### config.mk
export PLATFORM = asap7
export DESIGN_NAME = debounce_botoes
export DESIGN_NICKNAME = d
export VERILOG_FILES = /design/src/rtl/debounce_pkg.sv /design/src/rtl/debounce_canal.sv /design/src/rtl/debounce_botoes.sv
export SDC_FILE = /design/constraint.sdc
export NUM_CORES = 1
export LEC_CHECK = 0
export ABC_AREA = 0
export BUFFER_PORTS_ARGS = -buffer_cell BUFx2_ASAP7_75t_R
export CORE_AREA = 1.5 1.5 11.9 12.1
export CORNER = BC
export CTS_BUF_LIST = BUFx16f_ASAP7_75t_R
export CTS_CLUSTER_DIAMETER = 20
export CTS_CLUSTER_SIZE = 28
export DETAILED_ROUTE_END_ITERATION = 12
export DIE_AREA = 0 0 13.4 13.6
export GPL_TIMING_DRIVEN = 0
export HOLD_SLACK_MARGIN = 15.0
export PLACE_DENSITY_LB_ADDON = 0.15
export SETUP_SLACK_MARGIN = 50.0
export SLEW_MARGIN = 30
export SYNTH_ARGS = -nofsm -noshare
export SYNTH_HDL_FRONTEND = slang
export SYNTH_SLANG_ARGS = --single-unit
export TNS_END_PERCENT = 5
### constraint.sdc
# times in ps, capacitances in fF
create_clock -name clock_in -period 190 [get_ports clock_in]
set_clock_uncertainty 15 [all_clocks]
set_input_delay 19 -clock clock_in [delete_from_list [all_inputs] [get_ports clock_in]]
set_output_delay 19 -clock clock_in [all_outputs]
set_load 5 [all_outputs]
### src/rtl/debounce_pkg.sv
// Shared types and defaults for the pushbutton debouncer.
package debounce_pkg;

    // Per-button confirmation states.
    typedef enum logic [1:0] {
        SOLTO       = 2'd0,
        CONF_PRESS  = 2'd1,
        PRESSIONADO = 2'd2,
        CONF_SOLTA  = 2'd3
    } estado_t;

    // Default number of consecutive agreeing samples to accept a change.
    localparam int unsigned STABLE_TICKS_PADRAO = 8;

    // Divider output bit used as the sampling tick source (~763 Hz at 50 MHz).
    localparam int unsigned TAP_DEBOUNCE = 15;

    // Width of the per-button confirmation counter.
    localparam int unsigned CNT_W = 8;

endpackage

### src/rtl/debounce_canal.sv
// One debounced button: synchronizer, polarity fix, confirmation FSM and
// registered level / press / release outputs.
module debounce_canal
    import debounce_pkg::*;
#(
    parameter int unsigned STABLE_TICKS = STABLE_TICKS_PADRAO,
    parameter bit          ACTIVE_LOW   = 1'b1
) (
    input  logic clock_in,
    input  logic reset,
    input  logic tick,
    input  logic botao_in,
    output logic estavel,
    output logic pulso_press,
    output logic pulso_solta
);

    localparam logic [CNT_W-1:0] LIMITE        = CNT_W'(STABLE_TICKS);
    localparam logic             NIVEL_INATIVO = ACTIVE_LOW;

    logic             sync1_q;
    logic             sync2_q;
    logic             amostra;

    estado_t          estado_q;
    estado_t          estado_d;
    logic [CNT_W-1:0] cnt_q;
    logic [CNT_W-1:0] cnt_d;
    logic [CNT_W-1:0] cnt_inc;
    logic             estavel_q;
    logic             estavel_d;
    logic             press_q;
    logic             press_d;
    logic             solta_q;
    logic             solta_d;

    // Two-flop synchronizer; reset parks it at the released level.
    always_ff @(posedge clock_in) begin
        if (reset) begin
            sync1_q <= NIVEL_INATIVO;
            sync2_q <= NIVEL_INATIVO;
        end else begin
            sync1_q <= botao_in;
            sync2_q <= sync1_q;
        end
    end

    // Internal sample is 1 when the button is pressed regardless of polarity.
    assign amostra = sync2_q ^ NIVEL_INATIVO;
    assign cnt_inc = cnt_q + 1'b1;

    // Next-state logic: state and counter only move on tick cycles.
    always_comb begin
        estado_d  = estado_q;
        cnt_d     = cnt_q;
        estavel_d = estavel_q;
        press_d   = 1'b0;
        solta_d   = 1'b0;
        if (tick) begin
            case (estado_q)
                SOLTO: begin
                    if (amostra) begin
                        estado_d = CONF_PRESS;
                        cnt_d    = CNT_W'(1);
                    end
                end
                CONF_PRESS: begin
                    if (!amostra) begin
                        estado_d = SOLTO;
                        cnt_d    = '0;
                    end else if (cnt_inc == LIMITE) begin
                        estado_d  = PRESSIONADO;
                        cnt_d     = '0;
                        estavel_d = 1'b1;
                        press_d   = 1'b1;
                    end else begin
                        cnt_d = cnt_inc;
                    end
                end
                PRESSIONADO: begin
                    if (!amostra) begin
                        estado_d = CONF_SOLTA;
                        cnt_d    = CNT_W'(1);
                    end
                end
                CONF_SOLTA: begin
                    if (amostra) begin
                        estado_d = PRESSIONADO;
                        cnt_d    = '0;
                    end else if (cnt_inc == LIMITE) begin
                        estado_d  = SOLTO;
                        cnt_d     = '0;
                        estavel_d = 1'b0;
                        solta_d   = 1'b1;
                    end else begin
                        cnt_d = cnt_inc;
                    end
                end
                default: begin
                    estado_d = SOLTO;
                    cnt_d    = '0;
                end
            endcase
        end
    end

    // State, counter and registered outputs; reset aborts any confirmation silently.
    always_ff @(posedge clock_in) begin
        if (reset) begin
            estado_q  <= SOLTO;
            cnt_q     <= '0;
            estavel_q <= 1'b0;
            press_q   <= 1'b0;
            solta_q   <= 1'b0;
        end else begin
            estado_q  <= estado_d;
            cnt_q     <= cnt_d;
            estavel_q <= estavel_d;
            press_q   <= press_d;
            solta_q   <= solta_d;
        end
    end

    assign estavel     = estavel_q;
    assign pulso_press = press_q;
    assign pulso_solta = solta_q;

endmodule

### src/rtl/debounce_botoes.sv
// Pushbutton debouncer top: turns the ripple divider tap into a one-cycle
// sample enable and fans it out to one debounce channel per button.
module debounce_botoes
    import debounce_pkg::*;
#(
    parameter int unsigned N            = 4,
    parameter int unsigned STABLE_TICKS = STABLE_TICKS_PADRAO,
    parameter bit          ACTIVE_LOW   = 1'b1
) (
    input  logic         clock_in,
    input  logic         reset,
    input  logic         tick_src,
    input  logic [N-1:0] botoes_in,
    output logic [N-1:0] botoes_estaveis,
    output logic [N-1:0] pulso_press,
    output logic [N-1:0] pulso_solta,
    output logic         tick
);

    logic ts_sync1_q;
    logic ts_sync2_q;
    logic ts_edge_q;
    logic tick_int;

    // Synchronize the divider tap and keep its previous value for edge detection.
    always_ff @(posedge clock_in) begin
        if (reset) begin
            ts_sync1_q <= 1'b0;
            ts_sync2_q <= 1'b0;
            ts_edge_q  <= 1'b0;
        end else begin
            ts_sync1_q <= tick_src;
            ts_sync2_q <= ts_sync1_q;
            ts_edge_q  <= ts_sync2_q;
        end
    end

    // Rising edge of the synchronized tap only.
    assign tick_int = ts_sync2_q & ~ts_edge_q;
    assign tick     = tick_int;

    for (genvar i = 0; i < int'(N); i++) begin : g_canal
        debounce_canal #(
            .STABLE_TICKS (STABLE_TICKS),
            .ACTIVE_LOW   (ACTIVE_LOW)
        ) u_canal (
            .clock_in    (clock_in),
            .reset       (reset),
            .tick        (tick_int),
            .botao_in    (botoes_in[i]),
            .estavel     (botoes_estaveis[i]),
            .pulso_press (pulso_press[i]),
            .pulso_solta (pulso_solta[i])
        );
    end

endmodule

Yosys cells after proc, flatten, opt, wreduce, memory -nomap -nowiden
Index checks and enable logic that the tools add are counted. Widths: inputs -> output; s select.

Register bits after elaboration: 63. Bits of input ports: 7. Output and inout bits: 13. Word-level logic and storage cells: 202.

$add $sub $neg: 4. Equality and inequality tests: 48. Multiplexer cells: 76. Bitwise logic cells: 15. Reductions and logical operators: 28.

Operators by type and width (count): $mux 8 (20); $pmux 8 s4 (4); $mux 2 (24); $add 8x1->8 const B (4); $eq 8x4->1 const B (4); $ne 2x1->1 const B (16); $pmux 2 s4 (4); $reduce_or 4->1 (8); $reduce_and 6->1 (4); $mux 1 (20); $reduce_and 5->1 (4); $eq 2x2->1 const B (8); $ne 2x2->1 const B (8); $not 1->1 (14); $ne 3x1->1 const B (4); $ne 3x3->1 const B (4); $reduce_and 3->1 (4); $eq 2x1->1 const B (4); $logic_not 2->1 (4); $pmux 1 s2 (4); $reduce_bool 2->1 (4); $and 1x1->1 (1).

Longest topological paths before layout
Gate-level depths: netlist (run 1).

Depth in word-level cells: 5. Mapped depth: 6. Mapped depth without buffers: 5.

Hierarchy
From an unflattened synthesis (run 1), not the netlist that was laid out.

Cells, all modules: 341. Area, all modules: 45.417 um2.

By module, submodules not included: debounce_canal (times used 4, cells an instance 83, area each 10.993 um2, sequential area each 4.374 um2); debounce_botoes (times used 1, cells an instance 9, area each 1.443 um2, sequential area each 0.875 um2).

Worst setup path after synthesis (run 1)
No wires, ideal clock.

Path kind: flip-flop to flip-flop. From: reg g_canal[0].u_canal.estado_q[1]. To: reg g_canal[0].u_canal.cnt_q[2]. Library setup time: 15.2 ps. Data arrival time: 155.9 ps. Data required time: 159.8 ps. Slack: 3.9 ps. Cell stages (with the launch flop): 6. Path buffers: 1. Cells stage by stage: DFFHQNx1 -> XOR2x1 -> AO211x2 -> BUFx4f -> OA21x2 -> OA211x2.

Cells in the longest elaborated chain, start to end: 3. Elaborated cells between the ends (all ways): 8. Classes of those cells: 5 x eq/ne; 1 x mux; 2 x reduce/logical.

Ends and longest elaborated chain: start: declaration (line debounce_canal.sv:25) `estado_t estado_q;`; start signal: assignment (line debounce_canal.sv:116) `estado_q <= estado_d;`; $eq 2x2->1 or $logic_not 2->1 (tied branches) (line debounce_canal.sv:60) `case (estado_q)`; $ne 2x1->1 (no source line) or $ne 2x2->1 (tied branches); $reduce_and 3->1 (no source line); end signal: assignment (line debounce_canal.sv:117) `cnt_q <= cnt_d;`; end: declaration (line debounce_canal.sv:27) `logic [CNT_W-1:0] cnt_q;`.

Several ways; a longest one is shown, not always the timed one. A chain may end at the register's enable or synchronous reset.

Worst setup path in the final report (run 1)
From: reg g_canal[2].u_canal.estado_q[1]. To: reg g_canal[2].u_canal.cnt_q[5].

Cells in the longest elaborated chain, start to end: 3. Elaborated cells between the ends (all ways): 8. Classes of those cells: 5 x eq/ne; 1 x mux; 2 x reduce/logical.

Ends and longest elaborated chain (line): start: declaration (debounce_canal.sv:25); start signal: assignment (debounce_canal.sv:116); $eq 2x2->1 or $logic_not 2->1 (tied branches) (debounce_canal.sv:60); $ne 2x1->1 (no source line) or $ne 2x2->1 (tied branches); $reduce_and 3->1 (no source line); end signal: assignment (debounce_canal.sv:117); end: declaration (debounce_canal.sv:27).

Several ways; a longest one is shown, not always the timed one.

==> flow_summary_export.csv, run 1 <==
group,metric,value,unit
critical_path,critPathBufInv,1,
critical_path,r2r-start,"g_canal[2].u_canal.estado_q[1]",
critical_path,startpoint_type,"register",
cells_and_area,syn_to_final_growth,23.1,%
power,leakagePower,39.8,nW
cells_and_area,fill_cells,540,
synthesis,synth_seq_cells,63,
grt,grt_start_max_net_pins,12,
grt,grt_pass1_wl,1500,µm
route,routed_wl,925,µm
synthesis,synth_top_area_share,38.5,%
die,ioPinCount,20,
sta,hold_viol_final,0,
clock_network,clock-sinks,63,
route,routedLengthm2,394,µm
status,status,"finished, final reports clean",
clock_network,cts_root_buf,"BUFx16f",
synthesis,synthesis.nets,370,
clock_network,htree_levels,3,
route,wl_m4,52,µm
synthesis,syn_area,47.7,µm²
cells_and_area,nets,437,
run,cap_violations,0,
critical_path,reg2reg_slack,7,ps
sta,setup_violations,0,
clock_network,cts_made_buffers,9,
placement,dp_slack,-0.0248,ps
critical_path,crit_chain,"XOR2x2 -> AO211x2 -> BUFx4f -> OA21x2 -> OA21x2",
synthesis,yosysMostFrequentCell,"DFFHQNx1",
synthesis,synth_comb_area_leader,"simple AND/OR/NAND/NOR gates",
cells_and_area,drive_above_1_share,45.1,%
placement,io_buffers,18,
sta,slew_headroom,83.7,%
critical_path,crit_slowest_cell,"DFFHQNx2",
synthesis,async_flop_share,0,%
synthesis,synth_fa_ha_area_share,0,%
route,drtAntennaViolNets,0,
die,die_height,13.6,µm
power,peakVddDrop,9.20,mV
route,drtIter0Drc,76,
route,firstDrtPassIters,3,
placement,routabilityCongestion,0.513,
synthesis,synth_cells,363,
clock_network,clk_pin_slew_worst_paths,9,ps
route,dr_total_vias,3444,
clock_network,cts_buffer_depth,2,
cells_and_area,design_area,58.8,µm²
route,wl_m3,452,µm
hold_path,hp-class,"in -> reg",
synthesis,ys.flop_type,"DFFHQNx1",
synthesis,yosys_warnings,1,
power,power.density,23000,nW/µm²
cells_and_area,n_antenna_cell,0,
synthesis,synth_top_area_cell,"DFFHQNx1",
critical_path,critPathKind,"reg -> reg",
placement,place_area,51.4,µm²
die,rows,38,
cells_and_area,stdcell_count,511,
synthesis,yosys.area_share.simple,25.7,%
critical_path,crit_path_end,"g_canal[2].u_canal.cnt_q[5]",
critical_path,critPathMaxStageDelay,50,ps
cells_and_area,final_util,55.2,%
placement,numPlacedInstances,457,
sta,fmax,5.47,GHz
synthesis,synth.area.top_cells,"DFFHQNx1 38%, OA21x2 5.3%, OA211x2 4.4%",
placement,dpl.hpwl,621,µm
clock_network,clk_latency,38,ps
critical_path,path_delay_family,"compound AO/OA/AOI/OAI gates",
critical_path,critPathLaunch,"g_canal[2].u_canal.estado_q[1]",
sta,rsz0062_at_grt,"true",
route,drc,0,
sta,min_period,183,ps
clock_network,cts_tree,"done",
critical_path,arrival,195,ps
synthesis,synth_compound_area_share,23.4,%
die,coreArea,106,µm²
critical_path,r2r_cells,5,
grt,grt_usage,6.43,%
sta,drv_slew,0,
route,viasPerCell,6.74,
synthesis,ys_types,38,
die,dieArea,182,µm²
sta,worst_slack,7.12,ps
critical_path,critPathCaptureType,"register",
sta,worst_pin_slew,52.3,ps
hold_path,hold_depth,5,
grt,grt_pass1_vias,3144,
synthesis,synth_xor_area_share,3.12,%
die,die_w,13.4,µm
synthesis,seq_area_frac_synth,38.5,%
route,routedWlPerCell,1.81,µm
critical_path,cpMostUsedCell,"OA21x2",
critical_path,required,202,ps
sta,min_period_over_period,96.3,%
critical_path,timing.rr.end,"g_canal[2].u_canal.cnt_q[5]",
synthesis,postSynthAreaPerCell,0.132,µm²
critical_path,crit_cells,5,
die,initial_core_util,44.9,%
critical_path,cp_max_fo,10,
grt,overflow,0,
synthesis,synth_commonest_cells,"63 x DFFHQNx1, 43 x INVx1, 25 x OA21x2",
-- power breakdown --
part | switching (mW) | leakage (nW) | internal [mW]
logic | 0.0322 | 25.5 | 0.0278
clock network | 0.249 | 3.75 | 0.531
registers | 0.00442 | 10.6 | 0.509
total | 0.286 | 39.8 | 1.07
-- sequential cells by signal (all words and copies together) (netlist names) --
name / cells
g_canal.u_canal.sync2_q: 4
ts_edge_q: 1
g_canal.u_canal.pulso_press: 4
g_canal.u_canal.estado_q: 8
g_canal.u_canal.estavel: 4
ts_sync1_q: 1
g_canal.u_canal.sync1_q: 4
g_canal.u_canal.pulso_solta: 4
g_canal.u_canal.cnt_q: 32
ts_sync2_q: 1
-- worst reg2reg max path, stage delays in order (launching register included) --
cell and delay [ps]:
DFFHQNx2 50, XOR2x2 33, AO211x2 23, BUFx4f 18
OA21x2 20, OA21x2 15
-- cells in the final DEF, fill, tap and decap left out, drive strengths merged --
| cell | n |
|---|---|
| AO211 | 5 |
| AND3 | 22 |
| AO22 | 1 |
| XOR2 | 5 |
| AOI21 | 6 |
| OR2 | 10 |
| BUF | 97 |
| NAND2 | 12 |
| NOR2 | 10 |
| OA211 | 18 |
| AND4 | 17 |
| AOI211 | 2 |
| OR3 | 18 |
| AO31 | 1 |
| OR4 | 7 |
| XNOR2 | 4 |
| AND5 | 8 |
| AO21 | 8 |
| INV | 50 |
| AO221 | 1 |
| NAND3 | 2 |
| AND2 | 7 |
| OAI21 | 18 |
| AO32 | 3 |
| OR5 | 7 |
| OA21 | 25 |
| DFFHQN | 63 |
| OA31 | 1 |
| NOR3 | 5 |
| AOI221 | 2 |
-- metal layers --
layer	vias to the layer above	global-route usage [%]	part of all wire (%)
M4	24	1.87	5.6
M1	1416	-	-
M6	0	0	0
M7	-	0	0
M2	1876	14.7	43
M3	128	12.5	49
M5	0	2.22	2.7
-- repair_timing --
item                                   4_1_cts  5_1_grt
gates cloned                                 0        0
pin swaps                                    3        3
endpoints found under the hold margin       13        1
setup endpoints to repair                   65       65
hold buffers                                19        1
setup buffers                                8       10
resized for setup                           12        6
-- logic make-up after synthesis --
logic type,Yosys count
XOR/XNOR,9
buffers and inverters,75
AO/OA/AOI/OAI,91
flip-flops,63
AND/OR/NAND/NOR,125
-- worst min-delay path by stage --
stage               slack [ps]                         end                  startpoint
floorplan                    6                  ts_sync1_q                    tick_src
global placement            16  g_canal[1].u_canal.sync2_q  g_canal[1].u_canal.sync1_q
CTS                         15  g_canal[3].u_canal.sync1_q                botoes_in[3]
global route                15  g_canal[1].u_canal.sync1_q                botoes_in[1]
finish                      16  g_canal[1].u_canal.sync1_q                botoes_in[1]
detailed placement          16  g_canal[1].u_canal.sync2_q  g_canal[1].u_canal.sync1_q
-- stage by stage --
| step | hold slack (ps) | TNS, ps | power, mW |
|---|---|---|---|
| after detailed placement | 15.7 | -0.0248 | 0.570 |
| after global placement | 15.6 | 0 | 0.570 |
| after CTS | 15.0 | 0 | 1.35 |
| after global routing | 15.0 | 0 | 1.38 |
| final | 16.4 | 0 | 1.35 |
| after floorplan | 6.15 | 0 | 0.561 |
-- final cells by class --
class | instances | area, µm² | share of cell area (%)
tap | 76 | 2.22 | 3.77
timing repair buffer | 56 | 4.42 | 7.52
sequential | 63 | 18.5 | 31.5
multi-input combinational | 225 | 25.2 | 42.8
inverter | 45 | 2.06 | 3.50
buffer | 30 | 2.57 | 4.37
clock inverter | 5 | 0.292 | 0.496
clock buffer | 11 | 3.53 | 6.00
No activity file was read; power rests on OpenSTA's default activity.
==> run 2: changes to the inputs <==
CORE_AREA = 1.5 1.5 11 11.2   (was 1.5 1.5 11.9 12.1)
DIE_AREA = 0 0 12.5 12.7   (was 0 0 13.4 13.6)
PLACE_DENSITY = 0.74   (was default)
PLACE_DENSITY_LB_ADDON = default   (was 0.15)
==> flow_summary_export.csv, run 2 (same netlist as run 1, synthesis figures left out) <==
group,metric,value,unit
cells_and_area,biggestRegsByFlops,"g_canal.u_canal.cnt_q x32, g_canal.u_canal.estado_q x8",
sta,drv_slew,0,
route,drtIter0Drc,179,
sta,worst_slack,8.14,ps
sta,min_period,182,ps
route,wl_m3,456,µm
placement,routabilityCongestion,0.546,
die,rows,35,
cells_and_area,n_antenna_cell,0,
critical_path,reg2reg_slack,8,ps
critical_path,startpoint_type,"register",
cells_and_area,final_cell_mix,"57 x BUFx2, 54 x DFFHQNx1, 41 x INVx1",
route,routed_wl,893,µm
power,clkPwrFrac,54.0,%
power,p_sw_share,21.7,%
critical_path,r2r_cells,4,
critical_path,r2r-start,"g_canal[1].u_canal.cnt_q[1]",
critical_path,required,201,ps
sta,min_period_over_period,95.7,%
critical_path,timing.rr.end,"g_canal[1].u_canal.cnt_q[7]",
grt,grt_pass1_vias,3247,
critical_path,arrival,193,ps
cells_and_area,drive_above_1_share,45.3,%
power,sequentialPowerShare,41.2,%
critical_path,critPathBufInv,0,
route,viasPerCell,7.01,
placement,io_buffers,18,
grt,grt_usage,7.00,%
die,coreArea,89.3,µm²
sta,hold_viol_final,0,
power,leakagePower,39.8,nW
power,switchingPower,271,µW
clock_network,cts_buffer_depth,2,
clock_network,cts_root_buf,"BUFx16f",
cells_and_area,largest_reg_flops,32,
clock_network,cts_tree,"done",
die,ioPinCount,20,
clock_network,clk_pin_slew_worst_paths,8,ps
clock_network,htree_levels,3,
power,p_int,977,µW
grt,grt_start_max_net_pins,11,
power,peakVddDrop,8.51,mV
critical_path,crit_cells,4,
critical_path,cp_max_fo,4,
route,highest_layer,"M5",
sta,worst_hold_slack,16.6,ps
route,routedWlPerCell,1.75,µm
status,status,"finished, final reports clean",
run,cap_violations,0,
route,drc,0,
grt,overflow,0,
route,drtAntennaViolNets,0,
hold_path,hold_depth,1,
hold_path,min_to,"g_canal[2].u_canal.sync2_q",
sta,fmax,5.50,GHz
route,wl_m4,66,µm
cells_and_area,syn_to_final_growth,22.5,%
placement,dp_slack,0.839,ps
cells_and_area,top_register,"g_canal.u_canal.cnt_q",
clock_network,cts_made_buffers,9,
power,combPwrFrac,4.8,%
clock_network,clk_latency,37,ps
route,firstDrtPassIters,2,
critical_path,critPathMaxStageDelay,46,ps
cells_and_area,nets,441,
route,dr_total_vias,3567,
die,die_w,12.5,µm
critical_path,critPathCaptureType,"register",
sta,setup_violations,0,
critical_path,critPathKind,"reg -> reg",
die,die_height,12.7,µm
cells_and_area,fill_cells,434,
route,routedLengthm2,349,µm
clock_network,clock-sinks,63,
critical_path,path_delay_family,"simple AND/OR/NAND/NOR gates",
die,initial_core_util,53.5,%
cells_and_area,final_common_cell,"BUFx2",
sta,tns,0,ps
die,dieArea,159,µm²
sta,slew_headroom,84.3,%
critical_path,crit_chain,"OR5x1 -> OR3x1 -> XOR2x2 -> AO32x1",
cells_and_area,final_util,65.5,%
hold_path,hold_start,"g_canal[2].u_canal.sync1_q",
sta,rsz0062_at_grt,"true",
placement,dpl.hpwl,600,µm
power,power.density,21300,nW/µm²
critical_path,crit_slowest_cell,"DFFHQNx2",
sta,worst_pin_slew,50.3,ps
hold_path,hp-class,"reg -> reg",
power,total_power,1.25,mW
grt,grt_pass1_wl,1460,µm
==> run 2: cell types whose count changed in the layout (fill, tap and decap cells not counted), sizes merged <==
cell,previous run,this run
INV,50,52
BUF,97,99
==> run 2: final cells by class <==
class	count	area (µm²)	share of cell area, %
clock inverter	7	0.408	0.698
tap	70	2.04	3.49
clock buffer	9	2.89	4.94
sequential	63	18.5	31.6
timing repair buffer	60	4.72	8.08
buffer	30	2.58	4.41
multi-input combinational	225	25.3	43.2
inverter	45	2.06	3.51
==> run 2: metrics by stage <==
| stage | area (µm²) | instances |
|---|---|---|
| after floorplan | 47.9 | 363 |
| after global placement | 51.2 | 451 |
| after detailed placement | 51.2 | 451 |
| after CTS | 57.1 | 496 |
| after global routing | 58.5 | 509 |
| final | 58.5 | 509 |
==> run 2: worst max-delay path by stage <==
stage,from,to,slack (ps)
4_1_cts,ts_edge_q,g_canal[0].u_canal.cnt_q[1],7
6_report,g_canal[1].u_canal.cnt_q[1],g_canal[1].u_canal.cnt_q[7],8
5_1_grt,g_canal[1].u_canal.cnt_q[1],g_canal[1].u_canal.cnt_q[7],7
2_1_floorplan,g_canal[3].u_canal.estado_q[1],g_canal[3].u_canal.cnt_q[4],8
3_5_place_dp,g_canal[1].u_canal.estado_q[1],g_canal[1].u_canal.cnt_q[6],0.8
3_3_place_gp,g_canal[1].u_canal.estado_q[1],g_canal[1].u_canal.cnt_q[6],1
==> run 2: power by group through the flow <==
stage	sequential [mW]	clock, mW	combinational [mW]
global route	0.513	0.695	0.0623
CTS	0.514	0.678	0.0557
floorplan	0.525	0	0.0359
detailed placement	0.525	0	0.0444
global placement	0.525	0	0.0441
finish	0.514	0.675	0.0599
==> run 2: per-layer routing <==
| metal | vias to the layer above | global-route usage, % |
|---|---|---|
| M3 | 184 | 14.3 |
| M1 | 1425 | - |
| M5 | 0 | 2.04 |
| M6 | 0 | 0 |
| M2 | 1935 | 15.6 |
| M7 | - | 0 |
| M4 | 23 | 2.02 |
==> run 2: repair_timing <==
item,in CTS,in global routing
endpoints found under the setup margin,65,65
setup buffers,10,13
gates resized for setup,7,10
pin swaps,4,10
hold buffers,19,0
hold endpoints to repair,13,0
==> run 3: changes to the inputs <==
CELL_PAD_IN_SITES_DETAIL_PLACEMENT = 0   (was default)
CELL_PAD_IN_SITES_GLOBAL_PLACEMENT = 1   (was default)
CORE_AREA = 1.5 1.5 12.1 12.3   (was 1.5 1.5 11 11.2)
DIE_AREA = 0 0 13.6 13.8   (was 0 0 12.5 12.7)
==> flow_summary_export.csv, run 3 (same netlist as run 1, synthesis figures left out) <==
group,metric,value,unit
critical_path,arrival,194,ps
critical_path,required,202,ps
cells_and_area,top_register,"g_canal.u_canal.cnt_q",
grt,grt_start_max_net_pins,11,
route,routed_wl,943,µm
placement,dpl.hpwl,611,µm
sta,rsz0062_at_grt,"true",
route,firstDrtPassIters,2,
status,status,"finished, final reports clean",
hold_path,hp-class,"reg -> reg",
power,peakVddDrop,11.0,mV
die,die_w,13.6,µm
route,routedWlPerCell,1.81,µm
route,wl_m3,474,µm
sta,setup_violations,0,
grt,grt_pass1_wl,1530,µm
cells_and_area,n_antenna_cell,0,
run,cap_violations,0,
grt,grt_usage,6.36,%
critical_path,r2r-start,"g_canal[1].u_canal.cnt_q[1]",
cells_and_area,final_common_cell,"BUFx2",
sta,slew_headroom,83.8,%
power,leakagePower,41.7,nW
critical_path,crit_slowest_cell,"DFFHQNx2",
critical_path,critPathKind,"reg -> reg",
critical_path,crit_chain,"OR5x1 -> OR3x1 -> XOR2x2 -> AO32x1",
die,dieArea,188,µm²
sta,drv_slew,0,
cells_and_area,largest_reg_flops,32,
placement,io_buffers,18,
sta,tns,0,ps
route,viasPerCell,6.74,
cells_and_area,nets,446,
clock_network,cts_root_buf,"BUFx16f",
sta,worst_slack,7.75,ps
critical_path,critPathCaptureType,"register",
cells_and_area,drive_above_1_share,47.7,%
route,dr_total_vias,3517,
clock_network,clock-sinks,63,
clock_network,cts_buffer_depth,2,
die,initial_core_util,42.8,%
sta,min_period_over_period,95.9,%
clock_network,clk_latency,38,ps
power,power.density,20900,nW/µm²
clock_network,clk_pin_slew_worst_paths,8,ps
route,wl_m4,53,µm
die,coreArea,111,µm²
sta,worst_pin_slew,51.8,ps
cells_and_area,final_cell_mix,"59 x BUFx2, 49 x DFFHQNx1, 42 x INVx1",
cells_and_area,fill_cells,595,
sta,min_period,182,ps
sta,fmax,5.49,GHz
grt,overflow,0,
grt,grt_pass1_vias,3222,
route,drtAntennaViolNets,0,
route,drtIter0Drc,60,
critical_path,path_delay_family,"simple AND/OR/NAND/NOR gates",
critical_path,critPathLaunch,"g_canal[1].u_canal.cnt_q[1]",
critical_path,cp_max_fo,4,
critical_path,startpoint_type,"register",
sta,hold_viol_final,0,
clock_network,htree_levels,3,
route,drc,0,
route,routedLengthm2,392,µm
clock_network,cts_made_buffers,9,
placement,dp_slack,0.222,ps
cells_and_area,syn_to_final_growth,25.3,%
cells_and_area,biggestRegsByFlops,"g_canal.u_canal.cnt_q x32, g_canal.u_canal.estado_q x8",
critical_path,critPathMaxStageDelay,47,ps
hold_path,hold_start,"g_canal[1].u_canal.sync1_q",
clock_network,cts_tree,"done",
placement,routabilityCongestion,0.513,
die,ioPinCount,20,
critical_path,critPathBufInv,0,
die,rows,39,
die,die_height,13.8,µm
==> run 3: cell types whose count changed in the layout (fill, tap and decap cells not counted), sizes merged <==
cell  before  now
BUF       99  104
==> run 3: area by class of cell <==
cell class                      count  area (µm²)  share of cell area [%]
Inverter                           45        2.07                    3.46
Clock inverter                      7       0.423                   0.707
Buffer                             30        2.68                    4.48
Sequential cell                    63        18.6                    31.1
Clock buffer                        9        2.89                    4.83
Tap cell                           78        2.27                    3.80
Multi-Input combinational cell    225        25.8                    43.1
Timing Repair Buffer               65        5.12                    8.55
==> run 3: repair_timing <==
action / CTS / global route
setup buffers: 20 / 6
endpoints found under the hold margin: 13 / 0
resized for setup: 19 / 9
hold buffers: 20 / 0
gates cloned: 0 / 1
pin swaps: 10 / 5
endpoints found under the setup margin: 65 / 65
==> run 3: report_power, final <==
group          internal (mW)  leakage [nW]  switching [mW]  total, mW
sequential             0.510          10.7         0.00470      0.514
clock                  0.440          3.18           0.239      0.680
combinational         0.0263          27.8          0.0319     0.0582
==> run 3: per-layer routing <==
| metal | global-route usage [%] | part of all wire (%) | up-vias |
|---|---|---|---|
| M1 | - | - | 1431 |
| M2 | 14.6 | 42 | 1929 |
| M3 | 12.2 | 50 | 137 |
| M4 | 2.29 | 5.6 | 20 |
| M5 | 1.99 | 2.4 | 0 |
| M6 | 0 | 0 | 0 |
| M7 | 0 | 0 | - |
==> run 3: path summary, 6_finish.rpt <==
check                                     end  slack (ps)  cells past startpoint
setup / recovery  g_canal[1].u_canal.cnt_q[7]           8                      4
hold / removal     g_canal[1].u_canal.sync2_q          16                      1
setup reg to reg  g_canal[1].u_canal.cnt_q[7]           8                      4
hold reg to reg    g_canal[1].u_canal.sync2_q          16                      1
==> run 3: through the flow <==
| stage | cell area (µm²) | utilization, % | cells | total power [mW] | hold WS (ps) |
|---|---|---|---|---|---|
| 6_report | 59.8 | 53.7 | 522 | 1.25 | 15.8 |
| 5_1_grt | 59.8 | 53.7 | 522 | 1.28 | 15.8 |
| 4_1_cts | 58.9 | 52.9 | 515 | 1.26 | 15.4 |
| 3_5_place_dp | 51.4 | 46.2 | 459 | 0.570 | 15.6 |
| 3_3_place_gp | 51.4 | 46.2 | 459 | 0.570 | 15.6 |
| 2_1_floorplan | 47.9 | - | 363 | 0.561 | 6.15 |
